[src/rtl/led_pwm_ctrl.sv]
// rtl/led_pwm_ctrl.sv - multi-channel LED PWM controller with period-aligned duty updates
//
// Purpose: CHANNELS independent PWM outputs sharing one prescaled period
// counter. Duty writes land in per-channel shadow registers and are committed
// to the active duty only at the period boundary, so a pin never glitches
// mid-period. Optional ramped transitions are enabled by the macro
// LED_PWM_FADE_EN; without it cfg_fade is ignored.
//
// Ports:
//   CLK_24        in   single rising-edge clock
//   RST_N         in   asynchronous active-low reset
//   cfg_valid     in   configuration write request
//   cfg_ready     out  low only in the boundary cycle
//   cfg_chan      in   target channel index
//   cfg_duty      in   requested duty in count steps
//   cfg_fade      in   request ramped transition (LED_PWM_FADE_EN builds only)
//   led           out  registered PWM pin drive, polarity set by ACTIVE_LOW
//   period_start  out  one-cycle pulse after each period boundary

module led_pwm_ctrl #(
  parameter int CHANNELS   = 3,
  parameter int WIDTH      = 8,
  parameter int PRESCALE   = 24,
  parameter int ACTIVE_LOW = 1
) (
  input  logic                                            CLK_24,
  input  logic                                            RST_N,
  input  logic                                            cfg_valid,
  output logic                                            cfg_ready,
  input  logic [((CHANNELS > 1) ? $clog2(CHANNELS) : 1)-1:0] cfg_chan,
  input  logic [WIDTH-1:0]                                cfg_duty,
  input  logic                                            cfg_fade,
  output logic [CHANNELS-1:0]                             led,
  output logic                                            period_start
);

  localparam int CW = (CHANNELS > 1) ? $clog2(CHANNELS) : 1;
  localparam int PW = (PRESCALE > 1) ? $clog2(PRESCALE) : 1;
  localparam logic [PW-1:0] PRE_LAST = PW'(PRESCALE - 1);
  localparam logic ACT_LO = (ACTIVE_LOW != 0);

  logic [PW-1:0]       presc_q, presc_d;
  logic [WIDTH-1:0]    cnt_q, cnt_d;
  logic                tick;
  logic                boundary;
  logic                period_start_q;
  logic [CHANNELS-1:0] raw;
  logic [CHANNELS-1:0] led_q;
  logic [WIDTH-1:0]    shadow_q [CHANNELS];
  logic [WIDTH-1:0]    active_q [CHANNELS];
  logic [WIDTH-1:0]    active_d [CHANNELS];
  logic                wr_en;

`ifdef LED_PWM_FADE_EN
  logic [CHANNELS-1:0] fade_q;
`else
  logic                unused_cfg_fade;
  assign unused_cfg_fade = cfg_fade;
`endif

  always_comb begin
    tick     = (presc_q == PRE_LAST);
    boundary = tick && (cnt_q == {WIDTH{1'b1}});
    presc_d  = tick ? '0 : presc_q + PW'(1);
    // Counter wraps naturally at WIDTH bits.
    cnt_d    = tick ? cnt_q + WIDTH'(1) : cnt_q;
    // Writes are refused in the boundary cycle so the commit below never
    // races a shadow update.
    cfg_ready = !boundary;
    wr_en     = cfg_valid && cfg_ready;
  end

  always_comb begin
    for (int c = 0; c < CHANNELS; c++) begin
      raw[c]      = (cnt_q < active_q[c]);
      active_d[c] = active_q[c];
      if (boundary) begin
`ifdef LED_PWM_FADE_EN
        // Ramp one step per period from wherever active currently sits,
        // so a mid-ramp rewrite retargets smoothly.
        if (fade_q[c] && (active_q[c] < shadow_q[c])) begin
          active_d[c] = active_q[c] + WIDTH'(1);
        end else if (fade_q[c] && (active_q[c] > shadow_q[c])) begin
          active_d[c] = active_q[c] - WIDTH'(1);
        end else begin
          active_d[c] = shadow_q[c];
        end
`else
        active_d[c] = shadow_q[c];
`endif
      end
    end
  end

  always_ff @(posedge CLK_24 or negedge RST_N) begin
    if (!RST_N) begin
      presc_q        <= '0;
      cnt_q          <= '0;
      period_start_q <= 1'b0;
      led_q          <= {CHANNELS{ACT_LO}};
      for (int c = 0; c < CHANNELS; c++) begin
        shadow_q[c] <= '0;
        active_q[c] <= '0;
      end
`ifdef LED_PWM_FADE_EN
      fade_q <= '0;
`endif
    end else begin
      presc_q        <= presc_d;
      cnt_q          <= cnt_d;
      period_start_q <= boundary;
      led_q          <= raw ^ {CHANNELS{ACT_LO}};
      for (int c = 0; c < CHANNELS; c++) begin
        active_q[c] <= active_d[c];
        // An index with no matching channel is accepted and simply dropped.
        if (wr_en && (cfg_chan == CW'(c))) begin
          shadow_q[c] <= cfg_duty;
`ifdef LED_PWM_FADE_EN
          fade_q[c]   <= cfg_fade;
`endif
        end
      end
    end
  end

  assign led          = led_q;
  assign period_start = period_start_q;

endmodule
[config.mk]
export PLATFORM = ihp-sg13g2
export DESIGN_NAME = led_pwm_ctrl
export DESIGN_NICKNAME = d
export VERILOG_FILES = /design/src/rtl/led_pwm_ctrl.sv
export SDC_FILE = /design/constraint.sdc
export NUM_CORES = 1
export LEC_CHECK = 0
export ABC_AREA = 1
export BUFFER_PORTS_ARGS = -buffer_cell sg13g2_buf_4
export CAP_MARGIN = 20
export CORE_UTILIZATION = 35
export DETAILED_ROUTE_END_ITERATION = 8
export GPL_TIMING_DRIVEN = 1
export MAX_ROUTING_LAYER = Metal4
export SYNTH_ARGS = -nofsm -noshare
export SYNTH_HDL_FRONTEND = slang
export SYNTH_SLANG_ARGS = --single-unit
[constraint.sdc]
create_clock -name CLK_24 -period 2.5 [get_ports CLK_24]
set_clock_uncertainty 0.2 [all_clocks]
set_input_delay 0.625 -clock CLK_24 [delete_from_list [all_inputs] [get_ports CLK_24]]
set_output_delay 0.625 -clock CLK_24 [all_outputs]
set_load 0.01 [all_outputs]
==> results.json, run 1 <==
{
  "status": "complete, but fails checks",
  "violations": "fanout limit",
  "cts-buffers-inserted": 17,
  "antenna_found_initial": 0,
  "holdBufCountCts": 0,
  "clk_path_buf_depth": 2,
  "place_area_um2": 5652,
  "root_buffer": "buf_4",
  "syn_avg_cell_area_um2": 17.12,
  "synthDistinctLibCells": 25,
  "hold_depth": 1,
  "hold_violations": 0,
  "cts_tree": "done",
  "wl_per_cell_um": 20.48,
  "crit_arrival_ps": 1440,
  "dp_slack_ps": 553.2,
  "gp_congestion": 0.5908,
  "diodes": 0,
  "cp-end-kind": "output pin",
  "grt_pass1_wl_mm": 13.27,
  "htreeDepth": 4,
  "yosysWarnings": 1,
  "fanout_violations": 1,
  "cts.sinks": 65,
  "synth-seq-cells": 65,
  "p_per_area_nw_per_um2": 386.3,
  "final_common_cell": "nand2_1",
  "start_util_pct": 36.23,
  "ir_drop_mv": 5.159,
  "vias_per_cell": 5.724,
  "die_w_um": 159.5,
  "criticalPathCategory": "flop to output pin",
  "postCtsSetupBuffers": 0,
  "period_share_pct": 90.77,
  "worstMarginPinSlew_ps": 454.7,
  "drtIter0Drc": 68,
  "fmax_mhz": 440.7,
  "dp_hpwl_mm": 5.860,
  "final_cell_mix": "nand2_1, dfrbpq_1, inv_1, o21ai_1, buf_1",
  "die_y_um": 159.5,
  "clkTransAtPathRegs_ps": 30,
  "dpl.cell_count": 348,
  "required_ps": 1670,
  "synthCells": 317,
  "rows": 32,
  "gr-total-overflow": 0,
  "final_cell_count_no_fill": 380,
  "fin_hold_ws_ps": 84.01,
  "synthesis.area_um2": 5427,
  "area_growth_syn_to_layout_pct": 12.87,
  "grt_start_max_net_pins": 17,
  "slew_viol_final": 0,
  "ys.flop_type": "dfrbpq_1",
  "p_leak_nw": 578.0,
  "wl_mm": 7.781,
  "post_cts_resized": 0,
  "fin_crit_ps": 2269,
  "max_cap_viol_count": 0,
  "fin_area_um2": 6125,
  "setup_viol": 0,
  "vias": 2175,
  "n_tap_cell": 0,
  "layout-drive-gt1-share_pct": 11.58,
  "yosysSeqAreaShare_pct": 58.68,
  "fill_cells": 951,
  "clock_latency_ps": 330,
  "drtPass1Iterations": 4,
  "rsz0062_at_grt": "no",
  "fin_setup_tns_ps": 0,
  "worst_slack_ps": 230.8,
  "die_area_um2": 25450,
  "cp-start-kind": "flop",
  "first_global_vias": 2286,
  "core_um2": 14980,
  "final_nets": 381,
  "portBuffers": 17,
  "r2r_cells": 7,
  "ant_nets": 0,
  "hold_class": "flop to flop",
  "slew-limit-headroom_pct": 81.87,
  "crit_fanout": 5,
  "ios": 19,
  "syn_nets": 331,
  "route.detailed.drc": 0,
  "grt_usage_pct": 6.327
}
worst max-delay path: stages, from the launching register on:
cell and delay, ps:
dfrbpq_1 210, nand3_1 130, nor2_2 90, nand2_2 110
inv_4 50, and3_1 130, nand2_1 80, nor2_1 120
nand2_1 90, buf_4 100
state kept, by name, summed over array words and instances (netlist names):
signal / flops
shadow_q: 24
active_q: 24
cnt_q: 8
led: 3
presc_q: 5
period_start: 1
per-stage QoR:
step / utilization [%] / power, mW
floorplan: - / 1.544
detailed placement: 37.73 / 1.585
finish: 40.89 / 2.366
global placement: 37.73 / 1.581
CTS: 40.89 / 2.388
global route: 40.89 / 2.452
cell usage after synthesis, types with 4 or more instances:
master    count  area [µm²]
a21oi_1       5       45.36
a22oi_1      14       151.9
buf_8         4       94.35
dfrbpq_1     65        3184
inv_1        41       223.2
mux2_1        7       127.0
nand2_1      85       616.9
nand2b_1      6       54.43
nand3_1      23       208.7
nor2_1        9       65.32
o21ai_1      28       254.0
xnor2_1       7       101.6
kinds of logic (layout without fill, tap and decap cells):
family | count (synthesis) | in the layout | synth area share (%)
xor+xnor | 8 | 8 | 2.140
simple gates | 135 | 135 | 20.20
compound gates | 47 | 47 | 8.316
flops | 65 | 65 | 58.68
mux | 7 | 7 | 2.341
buf+inv | 55 | 118 | 8.326
worst paths after layout:
| check | end | start | slack (ps) |
|---|---|---|---|
| max in group asynchronous | active_q[8] | RST_N | 1280 |
| hold / removal | presc_q[0] | presc_q[0] | 80 |
| hold reg to reg | presc_q[0] | presc_q[0] | 80 |
| min in group asynchronous | shadow_q[15] | RST_N | 280 |
| setup / recovery | cfg_ready | presc_q[0] | 230 |
| setup reg to reg | active_q[8] | cnt_q[0] | 740 |
layer usage:
metal	part of all wire (%)	track usage, %	wire length (µm)	vias to the layer above
Metal5	0	-	0	-
Metal1	-	-	-	1194
Metal4	1.7	0	136	0
Metal3	47	7.462	3639	22
Metal2	51	11.17	4006	959
power breakdown:
group | switching (mW) | total [mW] | internal (mW)
clock | 0.296 | 0.796 | 0.499
sequential | 0.0201 | 1.49 | 1.47
combinational | 0.0434 | 0.0759 | 0.0324
total | 0.360 | 2.37 | 2.01
area by class of cell:
type	count	area, µm²	share of cell area [%]
Clock inverter	15	81.65	1.333
Timing Repair Buffer	42	428.2	6.991
Sequential cell	65	3184	51.98
Inverter	44	248.6	4.058
Clock buffer	17	391.9	6.398
Multi-Input combinational cell	197	1791	29.24
Note: power is estimated with default switching activity, not from simulation.
==> run 2, diff against run 1 <==
Settings changed: CAP_MARGIN 20 to 30.
Clock period 2.5 ns to 2.8 ns, I/O delays scaled along.
==> run 2 against run 1 <==
Net effect:
- the run still ends with fanout limit unresolved
- critical path depth stayed put
- register-to-register slack better by 250 ps
- sequential share of layout area is 0.17 points higher
- largest cell class unchanged
- largest power group unchanged
- global-route usage is 0.075 points higher
- cell area is 0.33% lower
- via count is 3.2% lower
- worst hold slack better by 4.6 ps
- clock-buffer cell count stayed put
- die area stayed put
- non-clock buffer count is 3 lower
==> results.json, run 2 (synthesis gave the netlist of run 1 again) <==
{
  "fanout_violations": 1,
  "gr-total-overflow": 0,
  "drtIter0Drc": 129,
  "swShare_pct": 15.52,
  "wl_mm": 7.753,
  "grt_use_metal4_pct": 0,
  "vias": 2106,
  "crit_slowest_cell": "dfrbpq_1",
  "crit_arrival_ps": 1480,
  "layout-drive-gt1-share_pct": 11.94,
  "cts.sinks": 65,
  "violations": "fanout limit",
  "root_buffer": "buf_4",
  "ant_nets": 0,
  "internal_power_mw": 1.791,
  "fmax_mhz": 419.3,
  "diodes": 0,
  "slew-limit-headroom_pct": 82.54,
  "status": "complete, but fails checks",
  "critPathMostFrequentCell": "nand2_1",
  "grt_pass1_wl_mm": 13.39,
  "postCtsSetupBuffers": 0,
  "max_cap_viol_count": 0,
  "rsz0062_at_grt": "no",
  "drtPass1Iterations": 4,
  "gp_congestion": 0.5815,
  "clk_path_buf_depth": 2,
  "dp_slack_ps": 751.4,
  "criticalPathCategory": "flop to output pin",
  "cp-start-kind": "flop",
  "htreeDepth": 4,
  "top_regs": "active_q (24), shadow_q (24), cnt_q (8)",
  "holdBufCountCts": 0,
  "n_tap_cell": 0,
  "hold_violations": 0,
  "regArea_um2": 3184,
  "ios": 19,
  "grt_busiest_layer": "Metal2",
  "multi_input_area_um2": 1791,
  "cp-end-kind": "output pin",
  "grt_util_metal2_pct": 11.82,
  "first_global_vias": 2267,
  "clkTransAtPathRegs_ps": 30,
  "area_growth_syn_to_layout_pct": 12.50,
  "die_w_um": 159.5,
  "clock_latency_ps": 330,
  "worst_slack_ps": 415.3,
  "power_frac_clock_pct": 33.9,
  "fin_crit_ps": 2385,
  "antenna_found_initial": 0,
  "wl_per_cell_um": 20.56,
  "p_per_area_nw_per_um2": 347.3,
  "setup_viol": 0,
  "worstMarginPinSlew_ps": 437.8,
  "grt_start_max_net_pins": 17,
  "fin_setup_tns_ps": 0,
  "p_leak_nw": 588.0,
  "slew_viol_final": 0,
  "post_cts_resized": 0,
  "use_metal3_pct": 7.152,
  "route.detailed.drc": 0,
  "rows": 32,
  "die_area_um2": 25450,
  "die_y_um": 159.5,
  "switchingPower_mw": 0.3292,
  "hold_class": "flop to flop",
  "ir_drop_mv": 4.033,
  "portBuffers": 17,
  "required_ps": 1900,
  "fill_cells": 915,
  "cts_tree": "done",
  "utilization_pct": 40.76,
  "final_cell_mix": "nand2_1, dfrbpq_1, inv_1, o21ai_1, nand3_1",
  "period_share_pct": 85.17,
  "vias_per_cell": 5.586,
  "cp_cell_sequence": "nand3_1, nor2_2, nand2_2, inv_4, and3_1, nand2_1, nor2_1, nand2_1, buf_4",
  "critPathMaxStageDelay_ps": 220,
  "start_util_pct": 36.23,
  "final_nets": 378,
  "grt_usage_pct": 6.402,
  "final_common_cell": "nand2_1",
  "dp_hpwl_mm": 5.808,
  "seqPwrFrac_pct": 62.9,
  "crit_fanout": 5,
  "core_um2": 14980,
  "cts-buffers-inserted": 17,
  "p_comb_share_pct": 3.2
}
run 2: cell types whose count changed in the layout (fill, tap and decap cells not counted):
| cell | delta |
|---|---|
| buf_1 | -4 |
| buf_2 | +1 |
run 2: final timing paths:
check / from / end / slack, ps / cells after the start
max: presc_q[0] / cfg_ready / 420 / 9
min reg2reg: presc_q[1] / presc_q[1] / 90 / 1
min in group asynchronous: RST_N / shadow_q[4] / 350 / 1
max in group asynchronous: RST_N / presc_q[4] / 1380 / 4
max reg2reg: cnt_q[2] / active_q[8] / 990 / 7
min: presc_q[1] / presc_q[1] / 90 / 1
run 2: critical path: cells and delay by family (launching register included):
| kind | cells | cell delay [ps] |
|---|---|---|
| simple gates | 7 | 770 |
| flops | 1 | 220 |
| buf+inv | 2 | 160 |
run 2: metal layers:
metal	wire (µm)	share of wire, %
Metal5	0	0
Metal4	152	2.0
Metal3	3484	45
Metal2	4116	53
run 2: power by group through the flow:
stage          Sequential [mW]  Combinational (mW)  Clock [mW]
6_report                  1.33              0.0675       0.719
2_1_floorplan             1.34              0.0377           0
3_3_place_gp              1.35              0.0650           0
4_1_cts                   1.34              0.0685       0.731
3_5_place_dp              1.35              0.0680           0
5_1_grt                   1.34              0.0777       0.775
run 2: metrics by stage:
stage	total power, mW	std cells	hold slack [ps]	cell area (µm²)
floorplan	1.378	317	58.86	5427
global route	2.192	377	104.8	6105
CTS	2.135	377	93.13	6105
detailed placement	1.415	345	82.51	5632
global placement	1.412	345	71.74	5632
finish	2.121	377	88.60	6105
run 2: layout make-up:
| cell class | count | area share, % |
|---|---|---|
| Inverter | 44 | 4.071 |
| Clock buffer | 17 | 6.419 |
| Timing Repair Buffer | 39 | 6.686 |
| Clock inverter | 15 | 1.337 |
| Sequential cell | 65 | 52.15 |
| Multi-Input combinational cell | 197 | 29.33 |
==> run 3, diff against run 2 <==
Settings changed: HOLD_SLACK_MARGIN from default to 0.12.
==> run 3 against run 2 <==
Net effect:
- the flow still finishes with violations (fanout limit)
- first-iteration DRC count shrank 7.8%
- non-clock buffer count grew 37
- die area is the same
- sequential share of layout area shrank 4.7 points
- fmax grew 0.53%
- combinational power grew 120%
- cell area grew 9.9%
- setup slack gained 13 ps
- total power grew 3.4%
- clock power is essentially flat
- cell count grew 9.8%
- flip-flop and latch count is the same
- largest cell class unchanged
- highest routed layer unchanged
==> results.json, run 3 (synthesis gave the netlist of run 1 again) <==
{
  "criticalPathCategory": "flop to output pin",
  "r2r_setup_slack_ps": 690,
  "route.detailed.drc": 0,
  "wl_per_cell_um": 19.88,
  "core_um2": 14980,
  "cp.depth": 9,
  "crit_start": "presc_q[0]",
  "postCtsSetupBuffers": 0,
  "wl_mm": 8.231,
  "ir_drop_mv": 2.691,
  "start_util_pct": 36.23,
  "fin_setup_tns_ps": 0,
  "multi_input_area_um2": 1791,
  "cts-buffers-inserted": 17,
  "grt_usage_pct": 6.766,
  "ant_nets": 0,
  "worstMarginPinSlew_ps": 460.6,
  "hold_class": "flop to flop",
  "post_cts_resized": 0,
  "cp_cell_sequence": "nand3_1, nor2_2, nand2_2, inv_4, and3_1, nand2_1, nor2_1, nand2_1, buf_4",
  "htreeDepth": 4,
  "r2r_cells": 9,
  "fmax_mhz": 421.6,
  "final_nets": 415,
  "rows": 32,
  "violations": "fanout limit",
  "place_area_um2": 5632,
  "first_global_vias": 2443,
  "hold_violations": 0,
  "vias": 2259,
  "rsz0062_at_grt": "no",
  "n_tap_cell": 0,
  "gr-total-overflow": 0,
  "critPathCapture": "cfg_ready",
  "diodes": 0,
  "r2r_end": "active_q[23]",
  "root_buffer": "buf_4",
  "cts_tree": "done",
  "clkTransAtPathRegs_ps": 30,
  "p_leak_nw": 563.4,
  "cp-start-kind": "flop",
  "crit_fanout": 5,
  "drtIter0Drc": 119,
  "final_cell_mix": "nand2_1, dfrbpq_1, inv_1, dlygate4sd3_1, o21ai_1",
  "dp_hpwl_mm": 5.808,
  "clock_latency_ps": 340,
  "ios": 19,
  "drtPass1Iterations": 4,
  "fill_cells": 872,
  "die_area_um2": 25450,
  "portBuffers": 17,
  "power_mw": 2.193,
  "critPathMostFrequentCell": "nand2_1",
  "vias_per_cell": 5.457,
  "cp_top_family": "simple AND/OR/NAND/NOR gates",
  "clk_path_buf_depth": 2,
  "layout-drive-gt1-share_pct": 10.87,
  "die_y_um": 159.5,
  "cts.sinks": 65,
  "wl_metal2_mm": 4.409,
  "utilization_pct": 44.79,
  "fanout_violations": 1,
  "regArea_um2": 3184,
  "cp-end-kind": "output pin",
  "grt_pass1_wl_mm": 14.27,
  "setup_viol": 0,
  "top_regs": "active_q (24), shadow_q (24), cnt_q (8)",
  "gp_congestion": 0.5815,
  "fin_hold_ws_ps": 117.4,
  "critPathMaxStageDelay_ps": 210,
  "fin_crit_ps": 2372,
  "rr_startpoint": "cnt_q[2]",
  "area_growth_syn_to_layout_pct": 23.64,
  "fin_area_um2": 6710,
  "crit_slowest_cell": "dfrbpq_1",
  "antenna_found_initial": 0,
  "crit_arrival_ps": 1470,
  "grt_start_max_net_pins": 17,
  "required_ps": 1900,
  "slew-limit-headroom_pct": 81.63,
  "slew_viol_final": 0,
  "die_w_um": 159.5,
  "status": "complete, but fails checks",
  "max_cap_viol_count": 0,
  "final_common_cell": "nand2_1",
  "period_share_pct": 84.72,
  "worstPathBufferInverterCount": 2,
  "wl_metal4_um": 154,
  "p_per_area_nw_per_um2": 326.8,
  "wl_metal3_mm": 3.666
}
run 3: worst min path at each step:
stage	startpoint	endpoint	slack [ps]	cells past startpoint
after detailed placement	shadow_q[19]	active_q[19]	80	2
after global routing	active_q[14]	active_q[14]	130	2
after CTS	active_q[14]	active_q[14]	120	2
after floorplan	presc_q[0]	presc_q[0]	60	1
final	active_q[13]	active_q[13]	120	2
after global placement	presc_q[0]	presc_q[0]	70	1
run 3: layer usage:
layer	up-vias	GRT usage (%)	part of all wire, %
Metal1	1258	-	-
Metal2	970	12.57	54
Metal3	31	7.503	45
Metal4	0	0	1.9
Metal5	-	-	0
run 3: per-stage QoR:
| step | setup slack, ps | std cells |
|---|---|---|
| finish | 427.8 | 414 |
| global route | 228.1 | 414 |
| CTS | 388.8 | 414 |
| detailed placement | 751.4 | 345 |
| global placement | 820.1 | 345 |
| floorplan | 990.7 | 317 |
run 3: what timing repair did:
item / CTS / global route
setup endpoints to repair: 0 / 0
hold endpoints to repair: 46 / 0
hold buffers: 37 / 0
run 3: worst register-to-register path: stages (launching register included):
cell,delay (ps)
dfrbpq_1,250
inv_1,110
nor3_2,130
nand4_1,150
nor3_2,250
buf_1,220
buf_1,190
nand2_1,80
o21ai_1,40
dlygate4sd3_1,380
run 3: cell type report:
class,count,share of cell area [%]
clock buffers,17,5.841
clock inverters,15,1.217
inverters,44,3.705
multi-input cells,197,26.69
flip-flops and latches,65,47.46
repair buffers,76,15.09
run 3: report_power, final:
| part | switching, mW | internal, mW |
|---|---|---|
| combinational | 0.0573 | 0.0916 |
| clock | 0.273 | 0.446 |
| sequential | 0.00804 | 1.32 |
| total | 0.338 | 1.85 |
